$ cat src/rtl/io_pkg.sv
// Shared constants for the board input conditioner: default debounce length,
// in_port1 field layout and the debouncer state encoding.
package io_pkg;

  // 1 ms of stable level at the 50 MHz board clock.
  localparam int DB_CYCLES_DEFAULT = 50000;

  // in_port1 layout: debounced key levels at the bottom, sticky flags above.
  localparam int LEVEL_BASE = 0;

  function automatic int flag_base(input int n_key);
    return n_key;
  endfunction

  typedef enum logic {
    STABLE_0 = 1'b0,
    STABLE_1 = 1'b1
  } db_state_e;

endpackage

$ cat src/rtl/io_input_conditioner_if.sv
// Board-pin / CPU-side signal bundle of the input conditioner.
interface io_input_conditioner_if #(
  parameter int N_SW  = 10,
  parameter int N_KEY = 4
);
  // No valid/ready pair here: sw/key_n are free-running asynchronous levels,
  // key_clr is a single-cycle strobe sampled on the next clock edge, and the
  // in_port words are always valid registered snapshots.
  logic [N_SW-1:0]  sw;
  logic [N_KEY-1:0] key_n;
  logic             key_clr;
  logic [31:0]      in_port0;
  logic [31:0]      in_port1;

  modport master (output sw, key_n, key_clr, input in_port0, in_port1);
  modport slave  (input sw, key_n, key_clr, output in_port0, in_port1);
endinterface

$ cat src/rtl/debounce_cell.sv
// One input channel: 2-flop synchronizer followed by a counter debouncer.
// The debounced level is the FSM state itself, exported for observation.
module debounce_cell
  import io_pkg::*;
#(
  parameter int DB_CYCLES = DB_CYCLES_DEFAULT,
  parameter int CNT_W     = 16,
  parameter bit INVERT    = 1'b0
) (
  input  logic      clock,
  input  logic      reset,
  input  logic      raw,
  output db_state_e state
);

  localparam logic [CNT_W-1:0] LAST = CNT_W'(DB_CYCLES - 1);

  logic             sync1;
  logic             sync2;
  logic [CNT_W-1:0] cnt;

  // Inversion is applied on entry so the flops always hold the active-high
  // level; a reset-cleared synchronizer then reads as "released".
  always_ff @(posedge clock) begin
    if (reset) begin
      sync1 <= 1'b0;
      sync2 <= 1'b0;
      cnt   <= '0;
      state <= STABLE_0;
    end else begin
      sync1 <= raw ^ INVERT;
      sync2 <= sync1;
      case (state)
        STABLE_0: begin
          if (!sync2) begin
            cnt <= '0;
          end else if (cnt == LAST) begin
            cnt   <= '0;
            state <= STABLE_1;
          end else begin
            cnt <= cnt + CNT_W'(1);
          end
        end
        STABLE_1: begin
          if (sync2) begin
            cnt <= '0;
          end else if (cnt == LAST) begin
            cnt   <= '0;
            state <= STABLE_0;
          end else begin
            cnt <= cnt + CNT_W'(1);
          end
        end
        default: begin
          cnt   <= '0;
          state <= STABLE_0;
        end
      endcase
    end
  end

endmodule

$ cat src/rtl/io_input_conditioner.sv
// Debounced switch/key input words for the memory-mapped input register.
// Define IO_IN_KEY_LATCH_EN to build key press detection and sticky flags.
module io_input_conditioner
  import io_pkg::*;
#(
  parameter int N_SW      = 10,
  parameter int N_KEY     = 4,
  parameter int DB_CYCLES = DB_CYCLES_DEFAULT,
  parameter int CNT_W     = 16
) (
  input  logic                    clock,
  input  logic                    reset,
  io_input_conditioner_if.slave   io
);

  localparam int FLAG_LSB = flag_base(N_KEY);

  db_state_e        sw_state  [N_SW];
  db_state_e        key_state [N_KEY];
  logic [N_SW-1:0]  sw_db;
  logic [N_KEY-1:0] key_db;
  logic [N_KEY-1:0] flag_next;
  logic [31:0]      port0_next;
  logic [31:0]      port1_next;
  logic [31:0]      port0_q;
  logic [31:0]      port1_q;

  for (genvar i = 0; i < N_SW; i++) begin : g_sw
    debounce_cell #(
      .DB_CYCLES (DB_CYCLES),
      .CNT_W     (CNT_W),
      .INVERT    (1'b0)
    ) u_cell (
      .clock (clock),
      .reset (reset),
      .raw   (io.sw[i]),
      .state (sw_state[i])
    );
    assign sw_db[i] = (sw_state[i] == STABLE_1);
  end

  for (genvar i = 0; i < N_KEY; i++) begin : g_key
    debounce_cell #(
      .DB_CYCLES (DB_CYCLES),
      .CNT_W     (CNT_W),
      .INVERT    (1'b1)
    ) u_cell (
      .clock (clock),
      .reset (reset),
      .raw   (io.key_n[i]),
      .state (key_state[i])
    );
    assign key_db[i] = (key_state[i] == STABLE_1);
  end

`ifdef IO_IN_KEY_LATCH_EN
  logic [N_KEY-1:0] key_db_q;
  logic [N_KEY-1:0] key_flag;
  logic [N_KEY-1:0] press;

  // A press in the same cycle as a clear must survive it.
  assign press     = key_db & ~key_db_q;
  assign flag_next = (io.key_clr ? '0 : key_flag) | press;

  always_ff @(posedge clock) begin
    if (reset) begin
      key_db_q <= '0;
      key_flag <= '0;
    end else begin
      key_db_q <= key_db;
      key_flag <= flag_next;
    end
  end
`else
  logic unused_key_clr;
  assign unused_key_clr = io.key_clr;
  assign flag_next      = '0;
`endif

  // Flags go out from flag_next so they appear in the same cycle as the level.
  always_comb begin
    port0_next                         = '0;
    port0_next[N_SW-1:0]               = sw_db;
    port1_next                         = '0;
    port1_next[LEVEL_BASE +: N_KEY]    = key_db;
    port1_next[FLAG_LSB +: N_KEY]      = flag_next;
  end

  always_ff @(posedge clock) begin
    if (reset) begin
      port0_q <= '0;
      port1_q <= '0;
    end else begin
      port0_q <= port0_next;
      port1_q <= port1_next;
    end
  end

  assign io.in_port0 = port0_q;
  assign io.in_port1 = port1_q;

endmodule

$ cat src/flat_wrapper.sv
// flat-port wrapper written by rule: the top's interface ports become plain ports
module io_input_conditioner_flat import io_pkg::*;
#(
  parameter int N_SW      = 10,
  parameter int N_KEY     = 4,
  parameter int DB_CYCLES = DB_CYCLES_DEFAULT,
  parameter int CNT_W     = 16
)
  (clock, reset, io_sw, io_key_n, io_key_clr, io_in_port0, io_in_port1);
  io_input_conditioner_if #(.N_SW(N_SW), .N_KEY(N_KEY)) io_i ();
  input  logic clock;
  input  logic reset;
  input wire logic [$bits(io_i.sw)-1:0] io_sw;
  input wire logic [$bits(io_i.key_n)-1:0] io_key_n;
  input wire logic [$bits(io_i.key_clr)-1:0] io_key_clr;
  output wire logic [$bits(io_i.in_port0)-1:0] io_in_port0;
  output wire logic [$bits(io_i.in_port1)-1:0] io_in_port1;
  assign io_i.sw = io_sw;
  assign io_i.key_n = io_key_n;
  assign io_i.key_clr = io_key_clr;
  assign io_in_port0 = io_i.in_port0;
  assign io_in_port1 = io_i.in_port1;
  io_input_conditioner #(.N_SW(N_SW), .N_KEY(N_KEY), .DB_CYCLES(DB_CYCLES), .CNT_W(CNT_W)) u_core (.clock(clock), .reset(reset), .io(io_i));
endmodule
$ cat config.mk
export PLATFORM = asap7
export DESIGN_NAME = io_input_conditioner_flat
export DESIGN_NICKNAME = d
export VERILOG_FILES = /design/src/rtl/io_pkg.sv /design/src/rtl/io_input_conditioner_if.sv /design/src/rtl/debounce_cell.sv /design/src/rtl/io_input_conditioner.sv /design/src/flat_wrapper.sv
export SDC_FILE = /design/constraint.sdc
export NUM_CORES = 1
export LEC_CHECK = 0
export BUFFER_PORTS_ARGS = -buffer_cell BUFx2_ASAP7_75t_R
export CORE_UTILIZATION = 61
export CORNER = WC
export DETAILED_ROUTE_END_ITERATION = 8
export GPL_TIMING_DRIVEN = 0
export PLACE_DENSITY = 0.82
export SLEW_MARGIN = 20
export SYNTH_ARGS = -nofsm -noshare
export SYNTH_HDL_FRONTEND = slang
export SYNTH_SLANG_ARGS = --single-unit
$ cat constraint.sdc
# times in ps, capacitances in fF
create_clock -name clock -period 460 [get_ports clock]
set_clock_uncertainty 10 [all_clocks]
set_input_delay 69 -clock clock [delete_from_list [all_inputs] [get_ports clock]]
set_output_delay 69 -clock clock [all_outputs]
set_load 2 [all_outputs]
; ---- After elaboration in Yosys (flattened, before gate mapping)
; Cells that the tools add are included.
[totals]
reg_bits = 330
in_bits = 17
output_inout_bits = 64
word_cells = 232
[classes]
addsub = 14
n_eq_ne = 14
muxes = 126
bitwise = 18
[ops]
columns = cell, count
row1 = 16-bit two-way mux, 42
row2 = 16-bit case mux with 2 select lines, 14
row3 = "16-bit by 1-bit adder with 16-bit output, second input constant", 14
row4 = "16-bit == test, second input constant", 14
row5 = 1-bit two-way mux, 56
row6 = 1-bit case mux with 2 select lines, 14
row7 = 1-bit NOT, 18

; ---- Depth between registers and ports, before layout
[logic_depth]
depth_word = 4
mapped_depth = 7

; ---- By module
; Synthesis repeated with hierarchy kept, for this count alone.
[hier_totals]
hier_cells = 1342
area_unflattened_um2 = 186.711
[by_module_without_submodules]
columns = module, n_inst, cells_each, area_per_inst_um2
row1 = debounce_cell (u_core.g_sw[0].u_cell ...), 9, 89, 12.670
row2 = debounce_cell (u_core.g_key[0].u_cell ...), 4, 89, 12.408
row3 = debounce_cell (u_core.g_sw[9].u_cell), 1, 90, 12.524
row4 = io_input_conditioner, 1, 95, 10.527

; ---- Least setup slack after synthesis
; Ideal clock, no wire load.
[synth_path]
kind = flip-flop to flip-flop
startpoint = reg u_core.g_sw[8].u_cell.cnt[0]
endpoint = reg u_core.g_sw[8].u_cell.cnt[14]
setup_ps = 7.9
arrival_time_ps = 419.2
t_required_ps = 442.1
setup_slack_ps = 22.9
stages_incl_launch_ff = 7
path_buffers = 2
synth_period_minus_slack_ps = 437.1
path_cell_list = DFFHQNx1 OR4x2 OR4x1 OA31x2 BUFx6f OA211x2 BUFx6f
[synth_between]
elab_chain_len = 4
elab_cells_between_ends = 6
[synth_lines]
columns = item, line
row1 = from (decl), debounce_cell.sv:20  ; logic [CNT_W-1:0] cnt;
row2 = from (signal assigned), debounce_cell.sv:41  ; cnt <= cnt + CNT_W'(1);
row3 = from (signal assigned), debounce_cell.sv:51  ; cnt <= cnt + CNT_W'(1);
row4 = 16-bit by 1-bit adder with 16-bit output / 16-bit == test (equally long branches), --
row5 = 16-bit two-way mux (*), "debounce_cell.sv:37, debounce_cell.sv:47"
row6 = "16-bit two-way mux, on equally long branches", "debounce_cell.sv:45, debounce_cell.sv:35"
row7 = 16-bit case mux with 2 select lines (*), debounce_cell.sv:33  ; case (state)
; Every way passes the cells marked *; elsewhere a longest branch is shown, timed or not.
; A chain may end at the register's enable or synchronous reset.

; ---- Final worst setup path
[layout_path]
startpoint = reg u_core.g_sw[8].u_cell.cnt[2]
endpoint = reg u_core.g_sw[8].u_cell.cnt[14]
; Same word-level chain as after synthesis.

==> results.sh <==
export IMPL_period_minus_slack_ps=455.4
export IMPL_grt_max_degree=12
export IMPL_synth_top_area_share=0.4501
export IMPL_seqPwrFrac=0.521
export IMPL_drc=0
export IMPL_synthesis_instances=1327
export IMPL_layout_commonest_cell="DFFHQNx1"
export IMPL_rr_endpoint="u_core.g_sw[8].u_cell.cnt[14]"
export IMPL_grt_pass1_vias=10610
export IMPL_ys_async_sr_fraction=0
export IMPL_drt_iter0_drc=242
export IMPL_peakVddDrop_mv=2.272
export IMPL_drive_above_1_share=0.3342
export IMPL_hpwlAfterDp_um=1852
export IMPL_coreArea_um2=292.1
export IMPL_maxSlewViolCount=0
export IMPL_clockBufferDepth=3
export IMPL_yosysWarnings=1
export IMPL_initial_core_util=0.6210
export IMPL_min_path_cells=4
export IMPL_tightest_slew_ps=113.9
export IMPL_multi_input_area_um2=86.40
export IMPL_ys_flop_type="DFFHQNx1"
export IMPL_dp_cells=1531
export IMPL_cellPowerDensity_nw_per_um2=5416
export IMPL_clkLatencyLatePin_ps=136
export IMPL_viasPerCell=6.922
export IMPL_wire_per_inst_um=1.621
export IMPL_cp_required_ps=578
export IMPL_r2r_start="u_core.g_sw[8].u_cell.cnt[2]"
export IMPL_num_rows=63
export IMPL_maxCapViolCount=0
export IMPL_die_width_um=19.24
export IMPL_ios=81
export IMPL_wl_um=2687
export IMPL_crit_type="flip-flop to flip-flop"
export IMPL_maxSlewHeadroom=0.6441
export IMPL_layout_cells_non_filler=1658
export IMPL_fin_crit_sh=0.9899
export IMPL_regArea_um2=81.65
export IMPL_r2r_slack_ps=5
export IMPL_pre_cts_ws_ps=-9.464
export IMPL_crit_path_end_kind="flip-flop"
export IMPL_worstSetupStartpoint="u_core.g_sw[8].u_cell.cnt[2]"
export IMPL_max_freq_ghz=2.196
export IMPL_synth_seq_cells=280
export IMPL_worst_path_max_fanout=10
export IMPL_vias=11480
export IMPL_leakage_nw=2698
export IMPL_critPathCapture="u_core.g_sw[8].u_cell.cnt[14]"
export IMPL_grt_total_usage=0.08780
export IMPL_syn2layout_area_growth_pct=12.20
export IMPL_critPathLaunchType="flip-flop"
export IMPL_n_antenna_cell=0
export IMPL_worstRegToRegCells=6
export IMPL_syn_area_per_cell_um2=0.1367
export IMPL_cts_buffers=35
export IMPL_finalWorstSetupSlack_ps=4.630
export IMPL_ys_types=31
export IMPL_combPwrFrac=0.033
export IMPL_grt_pass1_wl_um=4522
export IMPL_cts_sinks=280
export IMPL_drt_pass1_iter_count=4
export IMPL_final_cell_mix="DFFHQNx1 (280), BUFx2 (220), AND3x1 (150)"
export IMPL_hold_viol=0
export IMPL_switchingPower_uw=214.8
export IMPL_cts_root_buffer="BUFx4"
export IMPL_gp_congestion=0.5363
export IMPL_globalRouteOverflowTotal=0
export IMPL_p_int_uw=884.7
export IMPL_synth_seq_area_share=0.4501
export IMPL_htree_levels=2
export IMPL_arrival_ps=573
export IMPL_cts_clk_slew_worst_paths_ps=22
export IMPL_dieArea_um2=370.3
export IMPL_outcome="completed"
export IMPL_min_delay_path_class="input port to flip-flop"
export IMPL_fill_cells=1430
export IMPL_setup_violations_final=0
export IMPL_holdWs_ps=6.339
export IMPL_syn_area_um2=181.4
export IMPL_die_h_um=19.24
export IMPL_yosysTopAreaCell="DFFHQNx1"
export IMPL_switching_share=0.1949
export IMPL_p_clk_frac=0.445
export IMPL_nets=1526
export IMPL_cts_tree="built"
export IMPL_ant_nets=0
export IMPL_port_buffers=29
export IMPL_synthTopCellsByArea="DFFHQNx1 (45%), AND3x1 (7.2%), OAI21x1 (5.3%), NAND2x1 (4.9%), OR3x1 (4.9%)"
## kinds of logic (layout without fill, tap and decap cells)
kind of cell,Yosys count,count (layout),synth area share
and+or+nand+nor,631,631,0.3240
other,1,50,0.0002411
xor gates and xnor gates,61,61,0.05393
AOI/OAI and AO/OA,148,148,0.09838
buffers and inverters,206,362,0.07331
DFF,280,280,0.4501
## layer usage
metal / GRT usage / wire, um / part of all wire
M7: 0 / 0 / 0
M6: 0 / 0 / 0
M5: 0.02456 / 93 / 0.035
M4: 0.01965 / 166 / 0.062
M3: 0.1773 / 1324 / 0.49
M2: 0.2069 / 1102 / 0.41
## cell usage after synthesis, types with 3 or more instances
library cell and number:
OA31x2 7, DFFHQNx1 280, AND5x1 5, XOR2x2 44, OA211x2 35, NOR2x1 39, INVx1 75, AND2x2 67
OA21x2 13, BUFx6f 4, NAND3x1 5, OR5x1 30, AND4x1 5, OR4x2 3, OR2x2 36, AND3x1 150
AO21x1 6, OR3x1 101, BUFx2 115, OAI21x1 82, XNOR2x2 17, OR4x1 74, NAND2x1 102, NOR3x1 12
BUFx3 12
## what timing repair did
action	in CTS	in global routing
resized for setup	0	0
hold endpoints to repair	20	6
setup buffers	1	26
hold buffers	34	6
endpoints found under the setup margin	1	16
## power groups by stage
stage,Combinational [mW],Sequential [mW],Clock (mW)
floorplan,0.0258,0.594,0
global placement,0.0307,0.594,0
detailed placement,0.0307,0.594,0
CTS,0.0346,0.575,0.496
global route,0.0390,0.574,0.514
finish,0.0369,0.575,0.491
## worst min path at each step
| stage | from | endpoint | slack, ps |
|---|---|---|---|
| 2_1_floorplan | io_key_n[0] | u_core.g_key[0].u_cell.sync1 | 52 |
| 3_3_place_gp | u_core.g_key[0].u_cell.sync1 | u_core.g_key[0].u_cell.sync2 | 62 |
| 3_5_place_dp | u_core.g_key[0].u_cell.sync1 | u_core.g_key[0].u_cell.sync2 | 62 |
| 4_1_cts | io_sw[1] | u_core.g_sw[1].u_cell.sync1 | 0.6 |
| 5_1_grt | io_sw[4] | u_core.g_sw[4].u_cell.sync1 | -0.5 |
| 6_report | io_sw[5] | u_core.g_sw[5].u_cell.sync1 | 6 |
## per-stage QoR
step                        util  cell area (um^2)  setup TNS [ps]  power, mW
after floorplan                -             183.5               0     0.6194
after global placement    0.6481             189.3          -55.11     0.6245
after detailed placement  0.6481             189.3          -60.55     0.6246
after CTS                 0.6887             201.2               0      1.105
after global routing      0.6968             203.5         -0.5658      1.128
final                     0.6968             203.5               0      1.102
## registers in the layout, summed over array words and instances (netlist names)
name and flops:
u_core.io.in_port1 4, u_core.g_key.u_cell.sync1 4, u_core.g_sw.u_cell.sync2 10, u_core.g_sw.u_cell.sync1 10
u_core.g_key.u_cell.sync2 4, u_core.g_key.u_cell.state 4, u_core.g_key.u_cell.cnt 64, u_core.g_sw.u_cell.cnt 160
u_core.io.in_port0 10, u_core.g_sw.u_cell.state 10
## final cells by class
cell class                 instances  share of cell area
inverter                          75             0.01612
multi-input combinational        840              0.4245
tie                               50             0.01075
sequential                       280              0.4012
clock inverter                     1           0.0003582
clock buffer                      59             0.04528
timing repair buffer              96             0.03453
buffer                           131             0.04922
tap                              126             0.01805
## worst max-delay path, cell delays in order (launching register included)
cell and delay (ps):
DFFHQNx1 99, OR4x2 89, OR4x1 79, OA31x2 49
BUFx6f 35, OA211x2 59, BUFx6f 27
Note: power is estimated with default switching activity, not from simulation.
